## config.mk

```make
export PLATFORM = ihp-sg13g2
export DESIGN_NAME = motor_segment_queue
export DESIGN_NICKNAME = d
export VERILOG_FILES = /design/src/rtl/motor_pkg.sv /design/src/rtl/motor_segment_queue_seg_fifo.sv /design/src/rtl/motor_segment_queue.sv
export SDC_FILE = /design/constraint.sdc
export NUM_CORES = 1
export LEC_CHECK = 0
export BUFFER_PORTS_ARGS = -buffer_cell sg13g2_buf_2
export CAP_MARGIN = 20
export CORE_MARGIN = 20
export CORE_UTILIZATION = 46
export CTS_BUF_LIST = sg13g2_buf_8
export DETAILED_ROUTE_END_ITERATION = 10
export PLACE_DENSITY_LB_ADDON = 0.12
export SETUP_SLACK_MARGIN = 0.3
export SYNTH_ARGS = -nofsm -noshare
export SYNTH_HDL_FRONTEND = slang
export SYNTH_SLANG_ARGS = --single-unit
```

## constraint.sdc

```tcl
create_clock -name CLK -period 1.7 [get_ports CLK]
set_clock_uncertainty 0.2 [all_clocks]
set_input_delay 0.085 -clock CLK [delete_from_list [all_inputs] [get_ports CLK]]
set_output_delay 0.085 -clock CLK [all_outputs]
set_load 0.01 [all_outputs]
```

## src/rtl/motor_pkg.sv

```systemverilog
// Shared types and widths for the stepper segment queue.
// A segment is {direction, step count, step period}.
package motor_pkg;

  localparam int STEPS_W = 13;
  localparam int DIV_W   = 15;
  localparam int DIR_BIT = 12;
  localparam int CNT_W   = 12;

  typedef struct packed {
    logic             dir;
    logic [CNT_W-1:0] steps;
    logic [DIV_W-1:0] divider;
  } seg_t;

  typedef enum logic {
    ST_IDLE = 1'b0,
    ST_RUN  = 1'b1
  } run_state_e;

  function automatic logic [DIV_W-1:0] clamp_div(input logic [DIV_W-1:0] div,
                                                 input logic [DIV_W-1:0] min_div);
    return (div < min_div) ? min_div : div;
  endfunction

endpackage

```

## src/rtl/motor_segment_queue_seg_fifo.sv

```systemverilog
// Single-clock segment FIFO with occupancy count, sticky overflow and a
// registered head output (head_o is valid the cycle after any pointer change).
module seg_fifo
  import motor_pkg::*;
#(
  parameter int DEPTH = 16
) (
  input  logic                     clk,
  input  logic                     rst_n,
  input  logic                     push_i,
  input  seg_t                     push_data_i,
  input  logic                     pop_i,
  output logic                     full_o,
  output logic                     empty_o,
  output logic [$clog2(DEPTH):0]   level_o,
  output logic                     overflow_o,
  output logic                     head_valid_o,
  output seg_t                     head_o
);

  localparam int AW = $clog2(DEPTH);

  seg_t          mem [DEPTH];
  seg_t          head_q;
  logic [AW-1:0] wr_ptr_q, rd_ptr_q;
  logic [AW:0]   count_q, count_d;
  logic          overflow_q, head_valid_q;
  logic          do_push, do_pop;

  assign empty_o  = (count_q == '0);
  assign full_o   = (count_q == (AW+1)'(DEPTH));
  assign do_pop   = pop_i & ~empty_o;
  // A full FIFO still accepts a write when a pop frees the slot in the same cycle.
  assign do_push  = push_i & (~full_o | do_pop);

  always_comb begin
    count_d = count_q;
    if (do_push & ~do_pop)      count_d = count_q + (AW+1)'(1);
    else if (do_pop & ~do_push) count_d = count_q - (AW+1)'(1);
  end

  always_ff @(posedge clk) begin
    if (do_push) mem[wr_ptr_q] <= push_data_i;
    head_q <= mem[rd_ptr_q];
  end

  always_ff @(posedge clk or negedge rst_n) begin
    if (!rst_n) begin
      wr_ptr_q     <= '0;
      rd_ptr_q     <= '0;
      count_q      <= '0;
      overflow_q   <= 1'b0;
      head_valid_q <= 1'b0;
    end else begin
      if (do_push) wr_ptr_q <= wr_ptr_q + AW'(1);
      if (do_pop)  rd_ptr_q <= rd_ptr_q + AW'(1);
      count_q <= count_d;
      if (push_i & full_o & ~do_pop) overflow_q <= 1'b1;
      head_valid_q <= ~empty_o;
    end
  end

  assign level_o      = count_q;
  assign overflow_o   = overflow_q;
  assign head_valid_o = head_valid_q;
  assign head_o       = head_q;

endmodule

```

## src/rtl/motor_segment_queue.sv

```systemverilog
// Segment queue feeding one step generator: clamps/drops writes, pops on the
// generator's active rising edge, and tracks absolute position from step pulses.
module motor_segment_queue
  import motor_pkg::*;
#(
  parameter int DEPTH       = 16,
  parameter int MIN_DIVIDER = 8,
  parameter int POS_W       = 19
) (
  input  logic                    CLK,
  input  logic                    reset_n,
  input  logic                    wr_en,
  input  logic [STEPS_W-1:0]      wr_steps,
  input  logic [DIV_W-1:0]        wr_divider,
  output logic                    full,
  output logic                    empty,
  output logic [$clog2(DEPTH):0]  level,
  output logic                    overflow,
  output logic [STEPS_W-1:0]      stepsToGo,
  output logic [DIV_W-1:0]        divider,
  input  logic                    motor_active,
  input  logic                    motor_step,
  input  logic                    motor_dir,
  input  logic                    pos_clear,
  output logic signed [POS_W-1:0] position,
  output logic                    busy,
  output logic                    running
);

  localparam logic [DIV_W-1:0] MIN_DIV = DIV_W'(MIN_DIVIDER);

  seg_t                    wr_seg, head;
  logic                    push, pop_req, head_valid;
  logic                    act_q, step_q, running_q;
  logic signed [POS_W-1:0] pos_q, pos_d;
  run_state_e              state_q;

  // Zero-step segments are dropped: the generator would re-latch every cycle.
  assign push    = wr_en & (wr_steps[CNT_W-1:0] != '0);
  assign pop_req = motor_active & ~act_q;

  always_comb begin
    wr_seg.dir     = wr_steps[DIR_BIT];
    wr_seg.steps   = wr_steps[CNT_W-1:0];
    wr_seg.divider = clamp_div(wr_divider, MIN_DIV);
  end

  seg_fifo #(.DEPTH(DEPTH)) u_fifo (
    .clk          (CLK),
    .rst_n        (reset_n),
    .push_i       (push),
    .push_data_i  (wr_seg),
    .pop_i        (pop_req),
    .full_o       (full),
    .empty_o      (empty),
    .level_o      (level),
    .overflow_o   (overflow),
    .head_valid_o (head_valid),
    .head_o       (head)
  );

  assign stepsToGo = head_valid ? {head.dir, head.steps} : '0;
  assign divider   = head_valid ? head.divider : MIN_DIV;
  assign busy      = ~empty | motor_active;
  assign running   = running_q;
  assign position  = pos_q;

  always_comb begin
    pos_d = pos_q;
    if (pos_clear)
      pos_d = '0;
    else if (motor_step & ~step_q)
      pos_d = motor_dir ? pos_q + POS_W'(1) : pos_q - POS_W'(1);
  end

  always_ff @(posedge CLK or negedge reset_n) begin
    if (!reset_n) begin
      act_q  <= 1'b0;
      step_q <= 1'b0;
      pos_q  <= '0;
    end else begin
      act_q  <= motor_active;
      step_q <= motor_step;
      pos_q  <= pos_d;
    end
  end

  // RUN holds until the queue is drained and the generator has gone quiet.
  always_ff @(posedge CLK or negedge reset_n) begin
    if (!reset_n) begin
      state_q   <= ST_IDLE;
      running_q <= 1'b0;
    end else begin
      case (state_q)
        ST_IDLE: if (~empty) begin
          state_q   <= ST_RUN;
          running_q <= 1'b1;
        end
        ST_RUN: if (empty & ~motor_active & ~act_q) begin
          state_q   <= ST_IDLE;
          running_q <= 1'b0;
        end
        default: begin
          state_q   <= ST_IDLE;
          running_q <= 1'b0;
        end
      endcase
    end
  end

endmodule

```

==> results of run 1 <==
==> state kept, by name, summed over array words and instances, names as in the netlist <==
name                 flops
u_fifo.mem             448
u_fifo.wr_ptr_q          4
u_fifo.head_valid_o      1
act_q                    1
u_fifo.rd_ptr_q          4
state_q                  1
running                  1
u_fifo.head_o           28
step_q                   1
u_fifo.level_o           5
u_fifo.overflow_o        1
position                19
==> layout make-up <==
class                           count  area, um^2  share of cell area [%]
Sequential cell                   514       25200                    45.7
Multi-Input combinational cell    824       16100                    29.2
Timing Repair Buffer              492        8050                    14.6
Tie cell                          476        3450                    6.26
Clock buffer                       97        2290                    4.15
Inverter                            7        38.1                  0.0691
Clock inverter                      2        16.3                  0.0296
==> routing by layer <==
| layer | GRT usage, % | part of all wire, % |
|---|---|---|
| Metal2 | 20.2 | 52 |
| Metal5 | 0 | 0.028 |
| Metal4 | 0.0243 | 0.63 |
| Metal3 | 15.0 | 47 |
==> timing repair <==
action	4_1_cts	5_1_grt
hold endpoints to repair	321	1
pin swaps	22	36
endpoints found under the setup margin	512	515
gates resized for setup	125	64
setup buffers	47	38
==> cell usage after synthesis, types with 3 or more instances <==
cell type,count
nor2_2,12
and3_1,6
xnor2_1,14
mux4_1,140
buf_2,26
buf_8,13
inv_1,7
nand2_1,14
buf_4,17
nor3_1,8
nor4_1,14
and2_1,35
nand4_1,6
a21oi_1,11
or3_1,7
dfrbpq_1,514
nor2b_1,4
nand3_1,14
nor4_2,3
xor2_1,12
buf_1,99
mux2_1,450
buf_16,26
o21ai_1,18
a22oi_1,6
nand2b_1,8
or2_1,6
nor2_1,23
and4_1,7
==> stage by stage <==
stage               worst slack (ns)  utilization (%)
detailed placement            -0.295             53.2
floorplan                      0.143                -
global placement              -0.342             53.2
global route                  -0.114             59.2
CTS                           0.0366             58.3
finish                       -0.0130             59.2
==> path summary, 6_finish.rpt <==
path	start	to	slack [ns]	cells after the start
worst max-delay path	act_q	u_fifo.mem[6][8]	-0.01	11
worst min-delay path	motor_active	u_fifo.overflow_o	-0.10	5
worst max register to register	act_q	u_fifo.mem[6][8]	-0.01	11
worst min register to register	state_q	running	0.08	1
max in group asynchronous	reset_n	u_fifo.rd_ptr_q[0]	0.73	4
min in group asynchronous	reset_n	running	0.10	2
==> power groups by stage <==
stage	clock network, uW	registers, uW	logic, uW
floorplan	0	25200	10100
global placement	0	26000	12900
detailed placement	0	26200	13000
CTS	7430	26000	13800
global route	7880	26400	14800
finish	7330	26000	13800
==> critical path, stage by stage, from the launching register on <==
cell and delay (ns):
dfrbpq_1 0.17, nand2b_1 0.10, nand3_1 0.05, buf_4 0.10, and3_2 0.16, nand3_1 0.16
buf_1 0.13, nor2_2 0.08, buf_2 0.10, buf_8 0.09, buf_16 0.08, mux2_1 0.15
==> cells by family after synthesis <==
logic type,count (synthesis),synth area share (%)
xor gates and xnor gates,26,0.861
and+or+nand+nor,171,3.85
muxes,590,30.8
DFF,514,57.4
other,1,0.0166
buffers and inverters,188,6.22
AOI/OAI and AO/OA,37,0.811
==> metrics.txt, run 1 <==
Internal Power 37,300 uW; Worst-path clk slew 0.03 ns; area growth from synthesis to layout 25.9%; final instance area 55,200 um^2; pins over their fanout limit 1; final worst path period need 1.71 ns; dpl cells 2,190; Placer Congestion 0.477; Least-Margin Pin Slew 0.502 ns; status finished, violations left; Synth area leaders dfrbpq_1, mux2_1, mux4_1, buf_16, buf_1; Metal3 wire len 38.5 mm; Clock power frac 15.6%; CP endpoint kind flop; wire per inst 33.8 um; final hold vios 1; Req. time, crit path 1.75 ns; die area 122,000 um^2; post-synth top area share 57.4%; Netlist cell types 36; Hold WC Path Type in -> reg; Iteration-0 DRC Markers 418; Design Power 47,100 uW; Clock Path Buffers 3; final period utilization 101%; most frequent cells in the layout dfrbpq_1, tiehi, mux2_1; Cell Rows 80; Final Slew Violations 0; Top FF cell, synth dfrbpq_1; commonest non-fill, non-tap cell in the layout dfrbpq_1; sw frac 20.8%; vias 14,000; Relative slew margins 80.0%; grt ovf 0; yosys warns 1; register area share after synthesis 57.4%; worst skew pair latency 0.38 ns; maximum vdd drop 9.15 mV; TritonCTS clock tree done; n_taps 0; Pleak 2.86 uW; fraction of layout cells with a size suffix above 1 18.6%; Boundary Pins 92; Fill cells 4,444; Synth Register Bits 514; max cap viols 0; Mean Syn Cell Area 28.7 um^2; Max Freq 584 MHz; Routed Metal2 length 42.5 mm; number of remaining DRC errors 0; Crit Path Category reg -> reg; synthesized instance count 1,527; critical path fanouts, max 5; CTS Buf Count 82; sw power 9790 uW; Core ar. 93,200 um^2; final hold slack -0.100 ns; GRT Util Overall 8.69%; root buf cell buf_8; Worst EP arrival 1.77 ns; placed cell area 49,600 um^2; Post-Route Setup TNS -0.0772 ns; number of global-route vias before repair 15,400; RSZ-0062 raised after global routing true; First-pass DRT Iterations 7; WL final 81.5 mm; Startpoint Class flop; Final Non-Filler Cells 2,412; initial core utilization 47.0%; Flop pwr share 55.1%; Setup-failing EPs final 12; post-synthesis instance area 43,800 um^2; largest net degree at the start of global routing 17; Die W 349 um; Final ANT Viol Nets 0; area leader, netlist dfrbpq_1; initial antenna violation count 0; failing checks negative hold slack, max-fanout violations, negative setup slack; pwr dens 854 nW/um^2; Sink Count 514; HPWL Detailed 59.3 mm; H-tree depth 4; post-DR vias/cell 5.80; WL Metal4 516 um; nets@finish 2,432; CTS Hold Buffers Added 39; final worst-path setup slack -0.0130 ns; Combinational Power Share 29.4%; first-pass GRT wire length 121 mm; Port Buf Inserts 91; Die Y-Extent 349 um; # diodes 0
Note: power is estimated with default switching activity, not from simulation.
==> inputs of run 2 (changes only) <==
==> constraint.sdc (replaced) <==
create_clock -name CLK -period 1.7 [get_ports CLK]
set_clock_uncertainty 0.2 [all_clocks]
set_input_delay 0.255 -clock CLK [delete_from_list [all_inputs] [get_ports CLK]]
set_output_delay 0.255 -clock CLK [all_outputs]
set_load 0.01 [all_outputs]
==> run 2 against run 1 <==
  * Clock power about the same
  * Highest routed layer is now Metal4
  * Maximum frequency down 1.6%
  * First-iteration DRC count up 21%
  * Critical path depth down 1
  * The run ends with max-fanout violations, negative setup slack unresolved
  * Hold slack better by 0.13 ns
  * Sequential share of layout area down 0.41 points
  * Critical endpoint is now u_fifo.mem[5][13]
==> metrics.txt, run 2 (synthesis gave the netlist of run 1 again) <==
Final Non-Filler Cells 2,428 (+0.66%); Max Freq 574 MHz (-1.6%); commonest non-fill, non-tap cell in the layout dfrbpq_1; Worst-path clk slew 0.03 ns (about the same); Die W 349 um (unchanged); Final Slew Violations 0 (unchanged); worst skew pair latency 0.38 ns (about the same); Sink Count 514 (unchanged); Cell Rows 80 (unchanged); Req. time, crit path 1.75 ns (about the same); # diodes 0 (unchanged); Final ANT Viol Nets 0 (unchanged); Setup-failing EPs final 62 (+50); CP endpoint kind flop; critical path fanouts, max 8 (+3); Flop pwr share 54.7% (-0.4 points); wire per inst 34.0 um (+0.74%); hold path start wr_steps[3]; first-pass GRT wire length 123 mm (+1.9%); Placer Congestion 0.482 (+1.2%); Boundary Pins 92 (unchanged); Largest register FFs 448 (unchanged); vias 14,100 (+0.63%); sw frac 20.7% (-0.031 points); status finished, violations left; die area 122,000 um^2 (unchanged); number of remaining DRC errors 0 (unchanged); Worst EP arrival 1.79 ns (+0.02 ns); TritonCTS clock tree done; utilization after layout 59.8% (+0.56 points); worst reg2reg path depth 10 (-1); final hold vios 0 (-1); largest net degree at the start of global routing 17 (unchanged); initial core utilization 47.0% (unchanged); Hold Crit Depth 3 (-2); Internal Power 37,500 uW (+0.55%); Startpoint Class flop; final worst-path setup slack -0.0412 ns (-0.0282 ns); n_taps 0 (unchanged); Design Power 47,400 uW (+0.52%); First-pass DRT Iterations 4 (-3); final period utilization 102% (+1.7 points); final worst path period need 1.74 ns (+0.0282 ns); Hold WC Path Type in -> reg; initial antenna violation count 1 (+1); post-DR vias/cell 5.80 (about the same); pins over their fanout limit 1 (unchanged); maximum vdd drop 14.2 mV (+55%); R2R setup slack -0.04 ns (-0.03 ns); Die Y-Extent 349 um (unchanged); placed cell area 48,900 um^2 (-1.4%); Clock power frac 15.5% (about the same); WL final 82.6 mm (+1.4%); final instance area 55,700 um^2 (+0.94%); fraction of layout cells with a size suffix above 1 20.1% (+1.4 points); Least-Margin Pin Slew 0.320 ns (-0.182 ns); root buf cell buf_8; HPWL Detailed 58.2 mm (-1.9%); pwr dens 851 nW/um^2 (-0.42%); Reg with most FFs u_fifo.mem; final hold slack 0.0345 ns (+0.134 ns); max cap viols 0 (unchanged); CTS Buf Count 82 (unchanged); Clock Path Buffers 3 (unchanged); number of global-route vias before repair 15,800 (+2.6%); Crit Path Category reg -> reg; Iteration-0 DRC Markers 507 (+21%); FF-to-FF End u_fifo.mem[5][13]; nets@finish 2,449 (+0.70%); dpl cells 2,186 (-0.18%); RSZ-0062 raised after global routing true; GRT Util Overall 8.86% (+0.17 points); sw power 9820 uW (+0.37%); RR Startpoint act_q; failing checks max-fanout violations, negative setup slack; Pleak 2.85 uW (-0.40%); Combinational Power Share 29.8% (+0.4 points); most frequent cells in the layout dfrbpq_1, tiehi, mux2_1; Port Buf Inserts 91 (unchanged); Core ar. 93,200 um^2 (unchanged); H-tree depth 4 (unchanged); hold endpoint u_fifo.mem[1][18]; area growth from synthesis to layout 27.0%; Fill cells 4,360 (-1.9%); grt ovf 0 (unchanged); Relative slew margins 87.3% (+7.3 points)
==> run 2: changes by cell type in the layout (fill, tap and decap cells not counted), moves of 2 or more <==
cell,before,now
buf_8,168,190
dlygate4sd3_1,37,23
buf_4,14,23
dfrbpq_1,500,496
dfrbpq_2,14,18
buf_16,69,71
buf_2,136,134
nand2_1,12,10
nand2_2,2,4
nor4_1,6,4
nor4_2,11,13
==> run 2: critical path: stages (launching register included) <==
cell and delay, ns:
dfrbpq_1 0.17, nand2b_2 0.11, nand3_1 0.05, buf_4 0.10
and3_2 0.15, nand3b_1 0.18, buf_1 0.12, nor2_2 0.14
buf_8 0.14, buf_16 0.09, mux2_1 0.16
==> run 2: power groups by stage <==
stage	Sequential [uW]	Clock, uW	Combinational (uW)
CTS	25900	7450	13800
global placement	26000	0	12600
finish	25900	7360	14100
global route	26300	7910	15100
floorplan	25200	0	10200
detailed placement	26100	0	12700
==> run 2: per-stage QoR <==
| stage | setup TNS [ns] | worst slack, ns |
|---|---|---|
| 6_report | -0.907 | -0.0412 |
| 5_1_grt | -25.19 | -0.135 |
| 4_1_cts | -0.0219 | -0.0139 |
| 3_5_place_dp | -165.81 | -0.476 |
| 3_3_place_gp | -140.73 | -0.414 |
| 2_1_floorplan | 0 | 0.116 |
==> run 2: repair_timing <==
action / CTS / global route
pin swaps: 30 / 53
endpoints found under the setup margin: 519 / 532
hold buffers: 23 / 0
gates resized for setup: 202 / 117
setup buffers: 73 / 48
hold endpoints to repair: 51 / 0
==> run 2: layer usage <==
metal	routed length [um]	vias to the layer above	track usage, %	share of wire [%]
Metal5	0	-	0	0
Metal4	1120	0	0.0970	1.4
Metal3	37200	137	14.8	45
Metal1	-	7477	-	-
Metal2	44300	6466	21.2	54
==> run 2: final cells by class <==
class                      instances  area (um^2)  share of cell area, %
clock buffer                      97         2290                   4.11
clock inverter                     1         18.1                 0.0326
inverter                           7         38.1                 0.0684
multi-input combinational        824        16100                   29.0
sequential                       514        25200                   45.3
tie                              476         3450                   6.20
timing repair buffer             509         8540                   15.3
==> run 2: worst max-delay path by stage <==
stage	start	endpoint	slack, ns
after global routing	u_fifo.level_o[0]	busy	-0.13
after detailed placement	wr_steps[3]	u_fifo.mem[3][13]	-0.48
after global placement	wr_steps[7]	u_fifo.mem[3][12]	-0.41
final	act_q	u_fifo.mem[5][13]	-0.04
after CTS	u_fifo.level_o[0]	busy	-0.01
after floorplan	motor_active	u_fifo.mem[7][19]	0.12
==> inputs of run 3 (changes only) <==
--- a/config.mk
+++ b/config.mk
@@ -8,4 +8,5 @@
 export BUFFER_PORTS_ARGS = -buffer_cell sg13g2_buf_2
 export CAP_MARGIN = 20
+export CORE_ASPECT_RATIO = 0.9
 export CORE_MARGIN = 20
 export CORE_UTILIZATION = 46
==> constraint.sdc (replaced) <==
create_clock -name CLK -period 1.7 [get_ports CLK]
set_clock_uncertainty 0.2 [all_clocks]
set_input_delay 0.255 -clock CLK [delete_from_list [all_inputs] [get_ports CLK]]
set_output_delay 0.255 -clock CLK [all_outputs]
set_load 0.02 [all_outputs]
==> run 3 against run 2 <==
  * The run still ends with max-fanout violations, negative setup slack unresolved
  * Die area hardly changed
  * Sequential power barely moved
  * Sequential cell count unchanged
  * Largest power group unchanged
  * First-iteration DRC count rose by 2.2%
  * Cell count fell by 0.74%
  * Non-clock buffer count is 18 lower
  * Combinational power is essentially flat
  * Sequential share of layout area increased by 0.39 points
==> metrics.txt, run 3 (synthesis gave the netlist of run 1 again) <==
status finished, violations left; failing checks max-fanout violations, negative setup slack; Post-Route Setup TNS -1.92 ns (-1.01 ns); Pleak 2.88 uW (+1.3%); fraction of layout cells with a size suffix above 1 19.0% (-1.1 points); area growth from synthesis to layout 25.9%; Worst-path clk slew 0.03 ns (about the same); Hold WC Path Type in -> reg; Sink Count 514 (unchanged); TritonCTS clock tree done; final period utilization 103% (+0.16 points); FF/Latch Area 25,200 um^2 (about the same); utilization after layout 59.1% (-0.63 points); GRT Util Overall 8.57% (-0.30 points); pins over their fanout limit 1 (unchanged); Die Y-Extent 333 um (-4.5%); number of remaining DRC errors 0 (unchanged); post-DR vias/cell 5.80 (about the same); max cap viols 0 (unchanged); Cell Rows 76 (-5.0%); WL Metal4 1.54 mm (+38%); CP endpoint kind flop; root buf cell buf_8; number of global-route vias before repair 15,500 (-1.9%); wire per inst 33.5 um (-1.7%); Clock Path Buffers 3 (unchanged); Startpoint Class primary input; Reg with most FFs u_fifo.mem; WL final 80.6 mm (-2.4%); Worst EP arrival 1.79 ns (about the same); Req. time, crit path 1.74 ns (about the same); Relative slew margins 87.7% (+0.42 points); initial core utilization 47.0% (-0.084 points); Largest register FFs 448 (unchanged); multi-input logic area 16,100 um^2 (about the same); n_taps 0 (unchanged); Iteration-0 DRC Markers 518 (+2.2%); RSZ-0062 raised after global routing true; vias 14,000 (-0.71%); grt ovf 0 (unchanged); initial antenna violation count 0 (-1); Port Buf Inserts 91 (unchanged); final hold vios 0 (unchanged); final worst path period need 1.74 ns (+0.00267 ns); most frequent cells in the layout dfrbpq_1, tiehi, mux2_1; critical path fanouts, max 5 (-3); First-pass DRT Iterations 4 (unchanged); commonest non-fill, non-tap cell in the layout dfrbpq_1; maximum vdd drop 11.2 mV (-21%); Core ar. 93,400 um^2 (+0.18%); Least-Margin Pin Slew 0.309 ns (-0.0107 ns); Fill cells 4,371 (+0.25%); CTS Buf Count 82 (unchanged); Final Slew Violations 0 (unchanged); nets@finish 2,431 (-0.73%); H-tree depth 4 (unchanged); Boundary Pins 92 (unchanged); Design Power 47,400 uW (+0.14%); Crit Path Category in -> reg; final worst-path setup slack -0.0438 ns (-0.00267 ns); pwr dens 859 nW/um^2 (+1.0%); Die W 365 um (+4.8%); die area 122,000 um^2 (about the same); # diodes 0 (unchanged); Max Freq 573 MHz (-0.15%); first-pass GRT wire length 120 mm (-2.6%); worst skew pair latency 0.36 ns (-0.02 ns); HPWL Detailed 56.9 mm (-2.2%); largest net degree at the start of global routing 17 (unchanged); Placer Congestion 0.460 (-4.5%); Final ANT Viol Nets 0 (unchanged); Metal3 wire len 36.8 mm (-1.1%); Routed Metal2 length 42.2 mm (-4.7%); Setup-failing EPs final 101 (+63%)
==> run 3: metal layers <==
layer	GRT usage, %	vias up	share of wire, %
Metal5	0	-	0.068
Metal4	0.231	6	1.9
Metal3	14.6	148	46
Metal2	19.9	6400	52
Metal1	-	7426	-
==> run 3: per-stage QoR <==
step	hold slack (ns)	setup WS (ns)	instance area [um^2]	std cells
final	0.0655	-0.0438	55200	2410
after floorplan	0.0435	0.110	48000	2002
after detailed placement	0.0686	-0.629	48700	2169
after global placement	0.0603	-0.608	48700	2169
after global routing	0.0154	-0.114	55200	2410
after CTS	0.00538	-0.0527	54200	2369
==> run 3: final cells by class <==
class,count,area share (%)
sequential,514,45.7
tie,476,6.26
clock inverter,1,0.0329
clock buffer,97,4.15
timing repair buffer,491,14.6
inverter,7,0.0723
multi-input combinational,824,29.2
==> run 3: power breakdown <==
group	switching [uW]	internal, uW	total (uW)
Combinational	4900	9330	14200
Clock	3150	4200	7350
Sequential	1860	24000	25900
Total	9910	37500	47400
==> run 3: final timing paths <==
path	from	end	slack [ns]	cells after the start
worst min-delay path	wr_divider[14]	u_fifo.mem[15][14]	0.07	3
worst max-delay path	wr_steps[5]	u_fifo.wr_ptr_q[1]	-0.04	16
worst min register to register	state_q	running	0.08	1
worst max register to register	act_q	u_fifo.mem[4][20]	-0.04	11
max in group asynchronous	reset_n	position[18]	0.57	4
min in group asynchronous	reset_n	running	0.30	2
==> run 3: critical path, cell delays in order <==
cell and delay (ns):
buf_2 0.10, nor4_1 0.26, buf_2 0.14, nand3_1 0.11
buf_4 0.12, and3_2 0.12, nand3b_1 0.05, buf_4 0.12
buf_1 0.07, buf_1 0.07, buf_1 0.07, buf_1 0.07
buf_1 0.07, buf_1 0.07, buf_1 0.06, nand2_1 0.04
==> run 3: what timing repair did <==
item | 4_1_cts | 5_1_grt
gates resized for setup | 180 | 78
gates cloned | 0 | 0
pin swaps | 28 | 46
hold endpoints to repair | 70 | 0
endpoints found under the setup margin | 518 | 516
setup buffers | 77 | 41
hold buffers | 25 | 0
